<file path="src/rtl/bus_xfer_sequencer_if.sv">
// Request handshake and bus-control signals of the transfer sequencer.
// The master side issues {src, dest} requests; the slave side (the
// sequencer) drives the bus multiplexer select and destination loads.
interface bus_xfer_sequencer_if;
   logic        req_valid;
   logic        req_ready;
   logic [4:0]  req_src;
   logic [4:0]  req_dest;
   logic [4:0]  bus_select;
   logic [19:0] dest_load;
   logic        xfer_done;
   logic        busy;
   logic        err;

   modport master (
      output req_valid, req_src, req_dest,
      input  req_ready, bus_select, dest_load, xfer_done, busy, err
   );

   modport slave (
      input  req_valid, req_src, req_dest,
      output req_ready, bus_select, dest_load, xfer_done, busy, err
   );
endinterface

</file>
<file path="src/rtl/bus_xfer_sequencer.sv">
// Register-transfer sequencer: queues {src, dest} requests in a 2-entry
// FIFO and plays each one out as SETTLE (bus select only) followed by
// LOAD (select held, one destination load enable pulsed). Illegal codes
// still walk through SETTLE/LOAD but never load, and latch a sticky err.
module bus_xfer_sequencer (
   input logic                  clock,
   input logic                  clear,
   bus_xfer_sequencer_if.slave  bus
);
   typedef enum logic [1:0] {IDLE, SETTLE, LOAD} state_t;

   localparam logic [4:0] SEL_ZERO = 5'd31;  // mux input that reads zero

   state_t      state_q, state_d;
   logic [9:0]  mem_q [0:1];
   logic [9:0]  mem_d [0:1];
   logic        wr_ptr_q, wr_ptr_d;
   logic        rd_ptr_q, rd_ptr_d;
   logic [1:0]  count_q, count_d;
   logic [4:0]  work_src_q, work_src_d;
   logic [4:0]  work_dest_q, work_dest_d;
   logic [4:0]  bus_select_q, bus_select_d;
   logic [19:0] dest_load_q, dest_load_d;
   logic        xfer_done_q, xfer_done_d;
   logic        err_q, err_d;

   logic        req_ready;
   logic        push;
   logic        pop;
   logic        legal_d;
   logic [9:0]  head;
   logic [19:0] dest_onehot;

   // One-hot decode of the next working destination (codes 20-31 decode to zero)
   for (genvar gi = 0; gi < 20; gi++) begin : g_dest_dec
      assign dest_onehot[gi] = (work_dest_d == 5'(gi));
   end

   // Next-state, FIFO bookkeeping and registered-output computation
   always_comb begin
      req_ready   = (count_q != 2'd2);
      push        = bus.req_valid && req_ready;
      pop         = (count_q != 2'd0) && (state_q == IDLE || state_q == LOAD);
      head        = mem_q[rd_ptr_q];

      mem_d       = mem_q;
      if (push) begin
         mem_d[wr_ptr_q] = {bus.req_src, bus.req_dest};
      end
      wr_ptr_d    = wr_ptr_q ^ push;
      rd_ptr_d    = rd_ptr_q ^ pop;
      count_d     = count_q + 2'(push) - 2'(pop);

      state_d     = state_q;
      work_src_d  = work_src_q;
      work_dest_d = work_dest_q;
      case (state_q)
         IDLE: begin
            if (pop) begin
               state_d     = SETTLE;
               work_src_d  = head[9:5];
               work_dest_d = head[4:0];
            end
         end
         SETTLE: state_d = LOAD;
         LOAD: begin
            if (pop) begin
               state_d     = SETTLE;
               work_src_d  = head[9:5];
               work_dest_d = head[4:0];
            end else begin
               state_d = IDLE;
            end
         end
         default: state_d = IDLE;
      endcase

      legal_d      = (work_src_d < 5'd24) && (work_dest_d < 5'd20);

      // Outputs are decoded from the state being entered so they are flop outputs
      bus_select_d = SEL_ZERO;
      dest_load_d  = '0;
      xfer_done_d  = 1'b0;
      case (state_d)
         SETTLE: bus_select_d = work_src_d;
         LOAD: begin
            bus_select_d = work_src_d;
            dest_load_d  = legal_d ? dest_onehot : 20'd0;
            xfer_done_d  = legal_d;
         end
         default: ;
      endcase

      err_d = err_q || (state_d == LOAD && !legal_d);
   end

   // All sequencer state; clear overrides any push or pop in the same cycle
   always_ff @(posedge clock) begin
      if (clear) begin
         state_q      <= IDLE;
         wr_ptr_q     <= 1'b0;
         rd_ptr_q     <= 1'b0;
         count_q      <= 2'd0;
         work_src_q   <= 5'd0;
         work_dest_q  <= 5'd0;
         bus_select_q <= SEL_ZERO;
         dest_load_q  <= 20'd0;
         xfer_done_q  <= 1'b0;
         err_q        <= 1'b0;
      end else begin
         state_q      <= state_d;
         mem_q        <= mem_d;
         wr_ptr_q     <= wr_ptr_d;
         rd_ptr_q     <= rd_ptr_d;
         count_q      <= count_d;
         work_src_q   <= work_src_d;
         work_dest_q  <= work_dest_d;
         bus_select_q <= bus_select_d;
         dest_load_q  <= dest_load_d;
         xfer_done_q  <= xfer_done_d;
         err_q        <= err_d;
      end
   end

   assign bus.req_ready  = req_ready;
   assign bus.bus_select = bus_select_q;
   assign bus.dest_load  = dest_load_q;
   assign bus.xfer_done  = xfer_done_q;
   assign bus.busy       = (state_q != IDLE) || (count_q != 2'd0);
   assign bus.err        = err_q;
endmodule

</file>
<file path="src/flat_wrapper.sv">
// flat-port wrapper written by rule: the top's interface ports become plain ports
module bus_xfer_sequencer_flat 
  (clock, clear, bus_req_valid, bus_req_src, bus_req_dest, bus_req_ready, bus_bus_select, bus_dest_load, bus_xfer_done, bus_busy, bus_err);
  bus_xfer_sequencer_if bus_i ();
  input logic clock;
  input logic clear;
  input wire logic [$bits(bus_i.req_valid)-1:0] bus_req_valid;
  input wire logic [$bits(bus_i.req_src)-1:0] bus_req_src;
  input wire logic [$bits(bus_i.req_dest)-1:0] bus_req_dest;
  output wire logic [$bits(bus_i.req_ready)-1:0] bus_req_ready;
  output wire logic [$bits(bus_i.bus_select)-1:0] bus_bus_select;
  output wire logic [$bits(bus_i.dest_load)-1:0] bus_dest_load;
  output wire logic [$bits(bus_i.xfer_done)-1:0] bus_xfer_done;
  output wire logic [$bits(bus_i.busy)-1:0] bus_busy;
  output wire logic [$bits(bus_i.err)-1:0] bus_err;
  assign bus_i.req_valid = bus_req_valid;
  assign bus_i.req_src = bus_req_src;
  assign bus_i.req_dest = bus_req_dest;
  assign bus_req_ready = bus_i.req_ready;
  assign bus_bus_select = bus_i.bus_select;
  assign bus_dest_load = bus_i.dest_load;
  assign bus_xfer_done = bus_i.xfer_done;
  assign bus_busy = bus_i.busy;
  assign bus_err = bus_i.err;
  bus_xfer_sequencer u_core (.clock(clock), .clear(clear), .bus(bus_i));
endmodule
</file>
<file path="config.mk">
export PLATFORM = asap7
export DESIGN_NAME = bus_xfer_sequencer_flat
export DESIGN_NICKNAME = d
export VERILOG_FILES = /design/src/rtl/bus_xfer_sequencer_if.sv /design/src/rtl/bus_xfer_sequencer.sv /design/src/flat_wrapper.sv
export SDC_FILE = /design/constraint.sdc
export NUM_CORES = 1
export LEC_CHECK = 0
export BUFFER_PORTS_ARGS = -buffer_cell BUFx4_ASAP7_75t_R
export CAP_MARGIN = 0
export CELL_PAD_IN_SITES_DETAIL_PLACEMENT = 1
export CELL_PAD_IN_SITES_GLOBAL_PLACEMENT = 2
export CORE_MARGIN = 0.75
export CORE_UTILIZATION = 35
export CORNER = BC
export CTS_BUF_LIST = BUFx4_ASAP7_75t_R BUFx8_ASAP7_75t_R
export DETAILED_ROUTE_END_ITERATION = 8
export PLACE_DENSITY_LB_ADDON = 0.1
export SLEW_MARGIN = 5
export SYNTH_ARGS = -nofsm -noshare
export SYNTH_HDL_FRONTEND = slang
export SYNTH_SLANG_ARGS = --single-unit
</file>
<file path="constraint.sdc">
# times in ps, capacitances in fF
create_clock -name clock -period 170 [get_ports clock]
set_input_delay 34 -clock clock [delete_from_list [all_inputs] [get_ports clock]]
set_output_delay 34 -clock clock [all_outputs]
set_load 2 [all_outputs]
</file>
==> results of run 1 <==
[worst min-delay path by stage]
stage / to / slack, ps / depth (start not counted)
after floorplan: u_core.bus.err / 34 / 1
after global placement: u_core.bus.err / 36 / 1
after detailed placement: u_core.bus.err / 37 / 1
after CTS: u_core.mem_q[16] / 5 / 2
after global routing: u_core.mem_q[17] / 4 / 2
final: u_core.mem_q[5] / 6 / 2
[power breakdown]
part	switching (mW)	internal (mW)
registers	0.0494	0.668
clock network	0.215	0.169
logic	0.168	0.232
total	0.432	1.07
[layout make-up]
class / count / share of cell area (%)
Sequential cell: 63 / 37.9
Multi-Input combinational cell: 165 / 33.1
Timing Repair Buffer: 82 / 17.6
Tap cell: 74 / 4.44
Inverter: 40 / 3.78
Clock buffer: 10 / 2.25
Clock inverter: 6 / 0.870
[critical path: stages (launching register included)]
cell and delay [ps]:
DFFHQNx1 40, BUFx3 16, AND2x4 14, AND3x1 18, INVx1 7, BUFx4f 13
[flip-flops by register name, indices dropped and copies added, names as in the netlist]
signal                 cells
u_core.state_q             2
u_core.bus.xfer_done       1
u_core.count_q             2
u_core.mem_q              20
u_core.wr_ptr_q            1
u_core.work_src_q          5
u_core.work_dest_q         5
u_core.bus.err             1
u_core.bus.dest_load      20
u_core.bus.bus_select      5
u_core.rd_ptr_q            1
[per-layer routing]
metal / vias to the layer above / wire length (um) / track usage (%)
M1: 1049 / - / -
M2: 1202 / 280 / 13.0
M3: 60 / 332 / 11.9
M4: 20 / 36 / 2.53
M5: 0 / 18 / 2.20
M6: 0 / 0 / 0
M7: - / 0 / 0
[placed cells by master, fill, tap and decap left out, types with 8 or more instances in the layout]
cell	count
AND2x2	17
AND2x4	8
AO21x1	45
BUFx3	28
BUFx4	48
BUFx6f	13
DFFHQNx1	60
INVx1	37
NOR2x1	41
[kinds of logic after synthesis]
family	share of synthesized area (%)
AOI/OAI and AO/OA	15.5
DFF	50.1
xor gates and xnor gates	0.875
buffers and inverters	7.95
and+or+nand+nor	25.6
[through the flow]
| stage | total power, mW | setup TNS [ps] | setup slack (ps) |
|---|---|---|---|
| after global routing | 1.55 | -406 | -24.2 |
| after global placement | 1.10 | -59.1 | -4.90 |
| after floorplan | 1.02 | -7.69 | -1.25 |
| final | 1.50 | -211 | -17.9 |
| after CTS | 1.48 | -385 | -18.7 |
| after detailed placement | 1.10 | -98.7 | -7.29 |
[repair_timing]
item	CTS	global route
setup buffers	8	5
setup endpoints to repair	18	53
resized for setup	14	26
cloned	0	5
pin swaps	20	23
[Yosys cell counts (4+ instances only)]
cell type,count,area share [%]
INVx1,39,4.7
OR3x2,6,1.7
AND2x2,24,5.7
NOR2x1,41,9.8
AND3x1,8,1.9
OAI21x1,6,1.9
BUFx2,5,0.99
DFFHQNx1,63,50
OA21x2,6,1.7
NAND2x1,7,1.7
BUFx3,4,0.95
AO21x1,46,11
==> insert_results.sql, run 1 <==
INSERT INTO impl_metrics (metric_group, metric, value, unit) VALUES
('floorplan', 'die_height', '11.7', 'um'),
('synth', 'post_synth_instance_area', '36.7', 'sq um'),
('place', 'post-place-cells', '408', ''),
('route', 'drt-vias-per-instance', '5.30', ''),
('route', 'detailedRoute.firstPassIterationCount', '2', ''),
('global_route', 'global_route_wire_length_before_repair', '1060', 'um'),
('synth', 'share_of_synthesized_area_occupied_by_flip_flops_and_latches', '50.1', '%'),
('worst_setup_path', 'cp.required', '136', 'ps'),
('synth', 'yosys_most_used_dff', 'DFFHQNx1', ''),
('sta', 'slew_viol_final', '0', ''),
('power_and_ir_drop', 'max-vdd-ir-drop', '7510', 'uV'),
('place', 'dpl-instance-area', '44.4', 'sq um'),
('sta', 'final_hold_viol_count', '0', ''),
('cells_and_area', 'postLayoutCellArea', '48.6', 'sq um'),
('route', 'drt-initial-drc-count', '16', ''),
('worst_setup_path', 'startpoint', 'u_core.count_q[0]', ''),
('worst_setup_path', 'crit_path_max_fanout', '2', ''),
('route', 'wl_per_cell', '1.52', 'um'),
('clock_network', 'cts.hold.buffers_added', '0', ''),
('worst_setup_path', 'crit_type', 'reg2out', ''),
('route', 'wl', '667', 'um'),
('floorplan', 'die_area', '138', 'sq um'),
('sta', 'post-route-min-period', '188', 'ps'),
('worst_setup_path', 'worst_setup_path_end_kind', 'output pin', ''),
('clock_network', 'ctsLongestPathBuffers', '2', ''),
('power_and_ir_drop', 'static-leakage-power', '33.1', 'nW'),
('cells_and_area', 'multi_input_area', '16.1', 'sq um'),
('cells_and_area', 'layout-area-overhead-vs-synth', '32.5', '%'),
('worst_setup_path', 'cell_depth_of_the_worst_flop_to_flop_path', '7', ''),
('synth', 'post_synth.cell_area_avg', '0.131', 'sq um'),
('worst_setup_path', 'reg2reg_from', 'u_core.count_q[1]', ''),
('cells_and_area', 'fill_cells', '693', ''),
('clock_network', 'clk_transition_reported_paths', '17', 'ps'),
('clock_network', 'htree_num_levels', '3', ''),
('synth', 'synth-warning-count', '1', ''),
('cells_and_area', 'diode_count', '0', ''),
('sta', 'rsz0062_at_grt', 'true', ''),
('route', 'post-route-drc-count', '0', ''),
('min_path', 'hold_path_startpoint', 'bus_req_src[0]', ''),
('synth', 'synth_cells', '280', ''),
('route', 'vias', '2331', ''),
('worst_setup_path', 'worst_r2r_endpoint', 'u_core.bus.dest_load[4]', ''),
('synth', 'synth_seq_cells', '63', ''),
('global_route', 'grt_max_degree', '21', ''),
('status', 'outcome', 'complete, but fails checks', ''),
('clock_network', 'clkLatencyLatePin', '46', 'ps'),
('floorplan', 'die_width', '11.7', 'um'),
('min_path', 'worst_min_delay_path_category', 'in2reg', ''),
('cells_and_area', 'fin_util', '47.6', '%'),
('global_route', 'gr-total-overflow', '0', ''),
('worst_setup_path', 'startpoint_type', 'flop', ''),
('sta', 'min_period_over_period', '111', '%'),
('clock_network', 'clk_root_buffer_cell', 'BUFx4', ''),
('cells_and_area', 'seqCellArea', '18.4', 'sq um'),
('status', 'failed_checks', 'setup timing', ''),
('clock_network', 'cts_inserted_buffers', '9', ''),
('synth', 'async_flop_share', '0', '%'),
('sta', 'layout_setup_ws', '-17.9', 'ps'),
('job', 'drv_cap', '0', ''),
('floorplan', 'row_count', '37', ''),
('synth', 'postSynthNetCount', '293', ''),
('floorplan', 'effective_utilization_at_floorplan', '36.0', '%'),
('place', 'dp_hpwl', '486', 'um'),
('route', 'drtAntennaViolNets', '0', ''),
('place', 'gpl.final_weighted_congestion', '0.516', ''),
('floorplan', 'number_of_top_level_pins', '42', ''),
('global_route', 'grt_usage', '6.06', '%'),
('clock_network', 'numClockSinks', '63', ''),
('synth', 'synth.distinct_cells', '24', ''),
('cells_and_area', 'fin_nets', '374', ''),
('worst_setup_path', 'cp_data_arrival_time', '154', 'ps'),
('power_and_ir_drop', 'p_per_area', '30900', 'nW/um^2'),
('sta', 'timing.max_slew.rel_slack', '85.1', '%'),
('worst_setup_path', 'worstSetupEndpoint', 'bus_busy', ''),
('sta', 'holdWs', '5.63', 'ps'),
('place', 'number_of_port_buffers', '41', ''),
('worst_setup_path', 'setup.reg_to_reg.worst_slack', '-11', 'ps'),
('floorplan', 'placeable_area', '102', 'sq um'),
('clock_network', 'cts_tree', 'done', ''),
('sta', 'maxClockFrequency', '5320', 'MHz'),
('sta', 'setup_viol', '22', ''),
('global_route', 'via_count_of_the_first_global_routing_pass', '2373', ''),
('cells_and_area', 'finalNonFillerCells', '440', ''),
('cells_and_area', 'post_route_cells_drive_above_1_share', '42.3', '%'),
('sta', 'skew', '2.42', 'ps'),
('sta', 'timing_worst_slew_pin_value', '47.5', 'ps');
(Power assumes the default switching activity.)
==> inputs of run 2 (changes only) <==
Settings changed: SKIP_CTS_REPAIR_TIMING set to 1, SKIP_LAST_GASP set to 1.
==> run 2 against run 1 <==
Net effect: critical path depth unchanged; count of clock-buffer cells in the layout is the same; the run still ends with setup timing unresolved; via count decreased by 0.90%; core utilization down 0.24 points; total power decreased by 0.26%; non-clock buffer count did not move; worst hold slack hardly changed; die area did not move; global-route usage fell by 0.13 points; setup slack improved by 0.20 ps; routed wire length is 0.30% lower.
==> insert_results.sql, run 2 (same netlist as run 1, synthesis figures left out) <==
INSERT INTO impl_metrics (metric_group, metric, value, unit) VALUES
('worst_setup_path', 'worst_r2r_endpoint', 'u_core.bus.dest_load[4]', ''),
('floorplan', 'number_of_top_level_pins', '42', ''),
('power_and_ir_drop', 'sequentialPowerShare', '48.0', '%'),
('power_and_ir_drop', 'p_per_area', '31000', 'nW/um^2'),
('clock_network', 'numClockSinks', '63', ''),
('global_route', 'groute.layer.m3.usage', '11.6', '%'),
('worst_setup_path', 'startpoint_type', 'flop', ''),
('global_route', 'grt_use_m4', '2.53', '%'),
('place', 'dp_hpwl', '486', 'um'),
('sta', 'timing_worst_slew_pin_value', '47.6', 'ps'),
('route', 'post-route-drc-count', '0', ''),
('global_route', 'grt_use_m2', '12.7', '%'),
('place', 'dpl-instance-area', '44.4', 'sq um'),
('clock_network', 'clk_transition_reported_paths', '17', 'ps'),
('cells_and_area', 'fill_cells', '686', ''),
('cells_and_area', 'fin_nets', '374', ''),
('cells_and_area', 'diode_count', '0', ''),
('clock_network', 'htree_num_levels', '3', ''),
('job', 'drv_cap', '0', ''),
('route', 'drt-vias-per-instance', '5.25', ''),
('cells_and_area', 'postLayoutCellArea', '48.3', 'sq um'),
('power_and_ir_drop', 'max-vdd-ir-drop', '7440', 'uV'),
('cells_and_area', 'post_route_cells_drive_above_1_share', '42.1', '%'),
('sta', 'post-route-min-period', '188', 'ps'),
('min_path', 'worst_min_delay_path_category', 'in2reg', ''),
('power_and_ir_drop', 'power.share.combinational', '26.6', '%'),
('power_and_ir_drop', 'sw_pwr', '0.429', 'mW'),
('global_route', 'globalRoute.busiestLayer', 'M2', ''),
('status', 'outcome', 'complete, but fails checks', ''),
('worst_setup_path', 'crit_type', 'reg2out', ''),
('worst_setup_path', 'cp_data_arrival_time', '154', 'ps'),
('sta', 'setup_total_negative_slack', '-206', 'ps'),
('worst_setup_path', 'startpoint', 'u_core.count_q[0]', ''),
('floorplan', 'die_area', '138', 'sq um'),
('power_and_ir_drop', 'share_clk_of_total_power', '25.5', '%'),
('clock_network', 'cts_inserted_buffers', '9', ''),
('power_and_ir_drop', 'static-leakage-power', '32.6', 'nW'),
('cells_and_area', 'layout-area-overhead-vs-synth', '31.8', '%'),
('global_route', 'global_route_wire_length_before_repair', '1040', 'um'),
('sta', 'layout_setup_ws', '-17.7', 'ps'),
('route', 'detailedRoute.firstPassIterationCount', '2', ''),
('global_route', 'via_count_of_the_first_global_routing_pass', '2328', ''),
('worst_setup_path', 'worstSetupEndpoint', 'bus_busy', ''),
('worst_setup_path', 'cell_depth_of_the_worst_flop_to_flop_path', '7', ''),
('worst_setup_path', 'cp.required', '136', 'ps'),
('global_route', 'grt_usage', '5.93', '%'),
('floorplan', 'die_width', '11.7', 'um'),
('sta', 'final_hold_viol_count', '0', ''),
('sta', 'rsz0062_at_grt', 'true', ''),
('worst_setup_path', 'reg2reg_from', 'u_core.count_q[1]', ''),
('power_and_ir_drop', 'p_int', '1.07', 'mW'),
('place', 'gpl.final_weighted_congestion', '0.516', ''),
('power_and_ir_drop', 'switching_share', '28.7', '%'),
('route', 'vias', '2310', ''),
('sta', 'slew_viol_final', '0', ''),
('global_route', 'grt_max_degree', '21', ''),
('floorplan', 'effective_utilization_at_floorplan', '36.0', '%'),
('sta', 'timing.max_slew.rel_slack', '85.1', '%'),
('cells_and_area', 'layout_common_cells', 'DFFHQNx1, BUFx4, AO21x1, NOR2x1, INVx1', ''),
('route', 'drt-initial-drc-count', '25', ''),
('worst_setup_path', 'worst_setup_path_end_kind', 'output pin', ''),
('status', 'failed_checks', 'setup timing', ''),
('clock_network', 'clkLatencyLatePin', '46', 'ps'),
('clock_network', 'ctsLongestPathBuffers', '2', ''),
('route', 'wl', '665', 'um'),
('worst_setup_path', 'setup.reg_to_reg.worst_slack', '-11', 'ps'),
('global_route', 'gr-total-overflow', '0', ''),
('route', 'drtAntennaViolNets', '0', ''),
('cells_and_area', 'layout.cells.most_common', 'DFFHQNx1', ''),
('clock_network', 'cts_tree', 'done', ''),
('sta', 'skew', '2.46', 'ps'),
('floorplan', 'row_count', '37', ''),
('sta', 'maxClockFrequency', '5330', 'MHz'),
('sta', 'min_period_over_period', '110', '%'),
('sta', 'setup_viol', '23', ''),
('worst_setup_path', 'crit_path_max_fanout', '2', ''),
('floorplan', 'placeable_area', '102', 'sq um'),
('floorplan', 'die_height', '11.7', 'um'),
('place', 'number_of_port_buffers', '41', ''),
('clock_network', 'clk_root_buffer_cell', 'BUFx4', ''),
('route', 'wl_per_cell', '1.51', 'um');
[run 2: layout make-up]
class | instances | area [sq um] | share of cell area [%]
clock inverter | 6 | 0.423 | 0.875
multi-input combinational | 165 | 16.0 | 33.1
inverter | 40 | 1.79 | 3.71
clock buffer | 10 | 1.09 | 2.26
tap | 74 | 2.16 | 4.46
sequential | 63 | 18.4 | 38.1
timing repair buffer | 82 | 8.47 | 17.5
[run 2: worst min-delay path by stage]
stage,cells past startpoint,from,slack [ps],to
floorplan,1,u_core.bus.err,34,u_core.bus.err
global placement,1,u_core.bus.err,36,u_core.bus.err
detailed placement,1,u_core.bus.err,37,u_core.bus.err
CTS,2,bus_req_src[1],5,u_core.mem_q[16]
global route,2,bus_req_src[2],4,u_core.mem_q[17]
finish,2,bus_req_src[1],6,u_core.mem_q[16]
[run 2: power by group through the flow]
stage | registers, mW | clock network [mW] | logic, mW
3_3_place_gp | 0.739 | 0 | 0.362
5_1_grt | 0.723 | 0.404 | 0.417
4_1_cts | 0.719 | 0.389 | 0.365
2_1_floorplan | 0.730 | 0 | 0.290
6_report | 0.718 | 0.381 | 0.397
3_5_place_dp | 0.738 | 0 | 0.363
[run 2: layer usage]
layer / wire [um] / vias up
M7: 0 / -
M6: 0 / 0
M5: 18 / 0
M4: 35 / 20
M3: 335 / 56
M2: 276 / 1185
M1: - / 1049
[run 2: critical path, cell delays in order, from the launching register on]
cell and delay [ps]:
DFFHQNx1 40, BUFx3 16, AND2x4 14, AND3x1 17, INVx1 7, BUFx4f 13
[run 2: through the flow]
step / std cells / total power, mW / setup WS, ps / utilization (%) / hold slack [ps]
2_1_floorplan: 280 / 1.02 / -1.25 / - / 34.0
3_3_place_gp: 408 / 1.10 / -4.90 / 43.6 / 36.4
3_5_place_dp: 408 / 1.10 / -7.29 / 43.6 / 36.9
4_1_cts: 424 / 1.47 / -39.0 / 45.1 / 5.27
5_1_grt: 440 / 1.54 / -23.6 / 47.4 / 3.75
6_report: 440 / 1.50 / -17.7 / 47.4 / 5.66
==> inputs of run 3 (changes only) <==
Settings changed: CORE_ASPECT_RATIO set to 0.7.
==> run 3 against run 2 <==
Net effect: highest routed layer unchanged; critical endpoint is now u_core.bus.dest_load[14]; routed wire length is 5.9% higher; register-to-register slack worse by 3 ps; the flow still finishes with violations (setup timing); core utilization hardly changed; total power is 0.76% lower; cell count is 2.5% lower; worst hold slack hardly changed; die area is 0.35% higher; design area is 0.15% higher; via count is 9.3% higher; count of clock-buffer cells in the layout is 1 higher; setup slack better by 4.6 ps.
==> insert_results.sql, run 3 (same netlist as run 1, synthesis figures left out) <==
INSERT INTO impl_metrics (metric_group, metric, value, unit) VALUES
('sta', 'min_period_over_period', '108', '%'),
('global_route', 'global_route_wire_length_before_repair', '1060', 'um'),
('floorplan', 'die_height', '10.1', 'um'),
('cells_and_area', 'post_route_cells_drive_above_1_share', '42.8', '%'),
('route', 'wl_per_cell', '1.64', 'um'),
('power_and_ir_drop', 'p_per_area', '30700', 'nW/um^2'),
('route', 'post-route-drc-count', '0', ''),
('place', 'place_worst_setup_slack', '-8.48', 'ps'),
('place', 'number_of_port_buffers', '41', ''),
('worst_setup_path', 'crit_chain', 'BUFx3 -> NAND2x2 -> NAND2x2 -> BUFx3 -> OA21x2 -> OR3x2 -> NOR2x1', ''),
('cells_and_area', 'diode_count', '0', ''),
('clock_network', 'clk_transition_reported_paths', '16', 'ps'),
('sta', 'setup_viol', '25', ''),
('cells_and_area', 'fill_cells', '673', ''),
('global_route', 'grt_usage', '6.10', '%'),
('cells_and_area', 'fin_util', '47.4', '%'),
('cells_and_area', 'fin_nets', '378', ''),
('place', 'dp_hpwl', '492', 'um'),
('global_route', 'via_count_of_the_first_global_routing_pass', '2389', ''),
('sta', 'timing.max_slew.rel_slack', '88.8', '%'),
('clock_network', 'clkLatencyLatePin', '46', 'ps'),
('sta', 'skew', '3.42', 'ps'),
('global_route', 'gr-total-overflow', '0', ''),
('floorplan', 'effective_utilization_at_floorplan', '35.9', '%'),
('worst_setup_path', 'critical_path.max_stage_delay', '46', 'ps'),
('sta', 'post-route-min-period', '183', 'ps'),
('clock_network', 'numClockSinks', '63', ''),
('clock_network', 'htree_num_levels', '3', ''),
('sta', 'rsz0062_at_grt', 'true', ''),
('worst_setup_path', 'cp_data_arrival_time', '219', 'ps'),
('min_path', 'worst_min_delay_path_category', 'in2reg', ''),
('sta', 'timing_worst_slew_pin_value', '35.7', 'ps'),
('floorplan', 'number_of_top_level_pins', '42', ''),
('cells_and_area', 'multi_input_area', '16.4', 'sq um'),
('floorplan', 'row_count', '31', ''),
('sta', 'holdWs', '5.68', 'ps'),
('worst_setup_path', 'cp.required', '206', 'ps'),
('floorplan', 'die_area', '138', 'sq um'),
('clock_network', 'cts_inserted_buffers', '9', ''),
('route', 'drt-initial-drc-count', '37', ''),
('cells_and_area', 'seqCellArea', '18.4', 'sq um'),
('sta', 'maxClockFrequency', '5460', 'MHz'),
('status', 'outcome', 'complete, but fails checks', ''),
('worst_setup_path', 'crit_type', 'reg2reg', ''),
('cells_and_area', 'layout.cells.most_common', 'DFFHQNx1', ''),
('worst_setup_path', 'startpoint_type', 'flop', ''),
('power_and_ir_drop', 'max-vdd-ir-drop', '4750', 'uV'),
('route', 'vias', '2524', ''),
('sta', 'final_hold_viol_count', '0', ''),
('route', 'drt-vias-per-instance', '5.88', ''),
('route', 'wl', '704', 'um'),
('clock_network', 'cts_tree', 'done', ''),
('place', 'gpl.final_weighted_congestion', '0.533', ''),
('floorplan', 'placeable_area', '102', 'sq um'),
('worst_setup_path', 'worst_path_max_delay_cell', 'DFFHQNx2', ''),
('global_route', 'grt_max_degree', '21', ''),
('worst_setup_path', 'crit_path_max_fanout', '8', ''),
('sta', 'slew_viol_final', '0', ''),
('route', 'detailedRoute.firstPassIterationCount', '2', ''),
('clock_network', 'ctsLongestPathBuffers', '2', ''),
('job', 'drv_cap', '0', ''),
('cells_and_area', 'layout_common_cells', 'DFFHQNx1, BUFx4, AO21x1, NOR2x1, INVx1', ''),
('cells_and_area', 'layout-area-overhead-vs-synth', '32.0', '%'),
('power_and_ir_drop', 'static-leakage-power', '33.1', 'nW'),
('status', 'failed_checks', 'setup timing', ''),
('clock_network', 'clk_root_buffer_cell', 'BUFx4', ''),
('worst_setup_path', 'worst_setup_path_end_kind', 'flop', ''),
('sta', 'layout_setup_ws', '-13.1', 'ps'),
('route', 'drtAntennaViolNets', '0', ''),
('floorplan', 'die_width', '13.7', 'um');
run 3: cell count changes in the layout (fill, tap and decap cells not counted), sizes merged:
cell,change
INV,-4
BUF,+5
run 3: routing by layer:
metal | share of wire, % | routed length, um | GRT usage [%]
M4 | 5.7 | 40 | 3.60
M5 | 2.7 | 19 | 1.82
M7 | 0 | 0 | 0
M2 | 48 | 340 | 13.9
M6 | 0 | 0 | 0
M3 | 43 | 304 | 10.6
run 3: power by group:
group	internal [mW]	leakage, nW	switching, mW
Clock	0.171	0.995	0.184
Combinational	0.239	22.0	0.172
Sequential	0.669	10.1	0.0507
run 3: critical path, delay by kind of cell (launching register included):
kind	cells	cell delay, ps
buf+inv	2	34
compound gates	1	20
simple gates	4	70
flops	1	46
run 3: final timing paths:
path / slack, ps / end / startpoint / cells after the start
hold reg to reg: 36 / u_core.bus.err / u_core.bus.err / 1
setup reg to reg: -13 / u_core.bus.dest_load[14] / u_core.count_q[1] / 7
setup / recovery: -13 / u_core.bus.dest_load[14] / u_core.count_q[1] / 7
hold / removal: 6 / u_core.mem_q[4] / bus_req_dest[4] / 2
run 3: final cells by class:
cell class                      count  share of cell area, %
Sequential cell                    63                   38.0
Timing Repair Buffer               86                   18.0
Clock inverter                      2                  0.271
Inverter                           40                   3.73
Multi-Input combinational cell    165                   33.8
Clock buffer                       11                   2.47
Tap cell                           62                   3.73
run 3: metrics by stage:
step | power (mW) | TNS (ps) | instance area (sq um) | std cells
floorplan | 1.02 | -7.69 | 36.8 | 280
global placement | 1.11 | -57.8 | 44.2 | 399
detailed placement | 1.11 | -96.7 | 44.2 | 399
CTS | 1.46 | -100 | 45.5 | 412
global route | 1.53 | -401 | 48.4 | 429
finish | 1.49 | -220 | 48.4 | 429
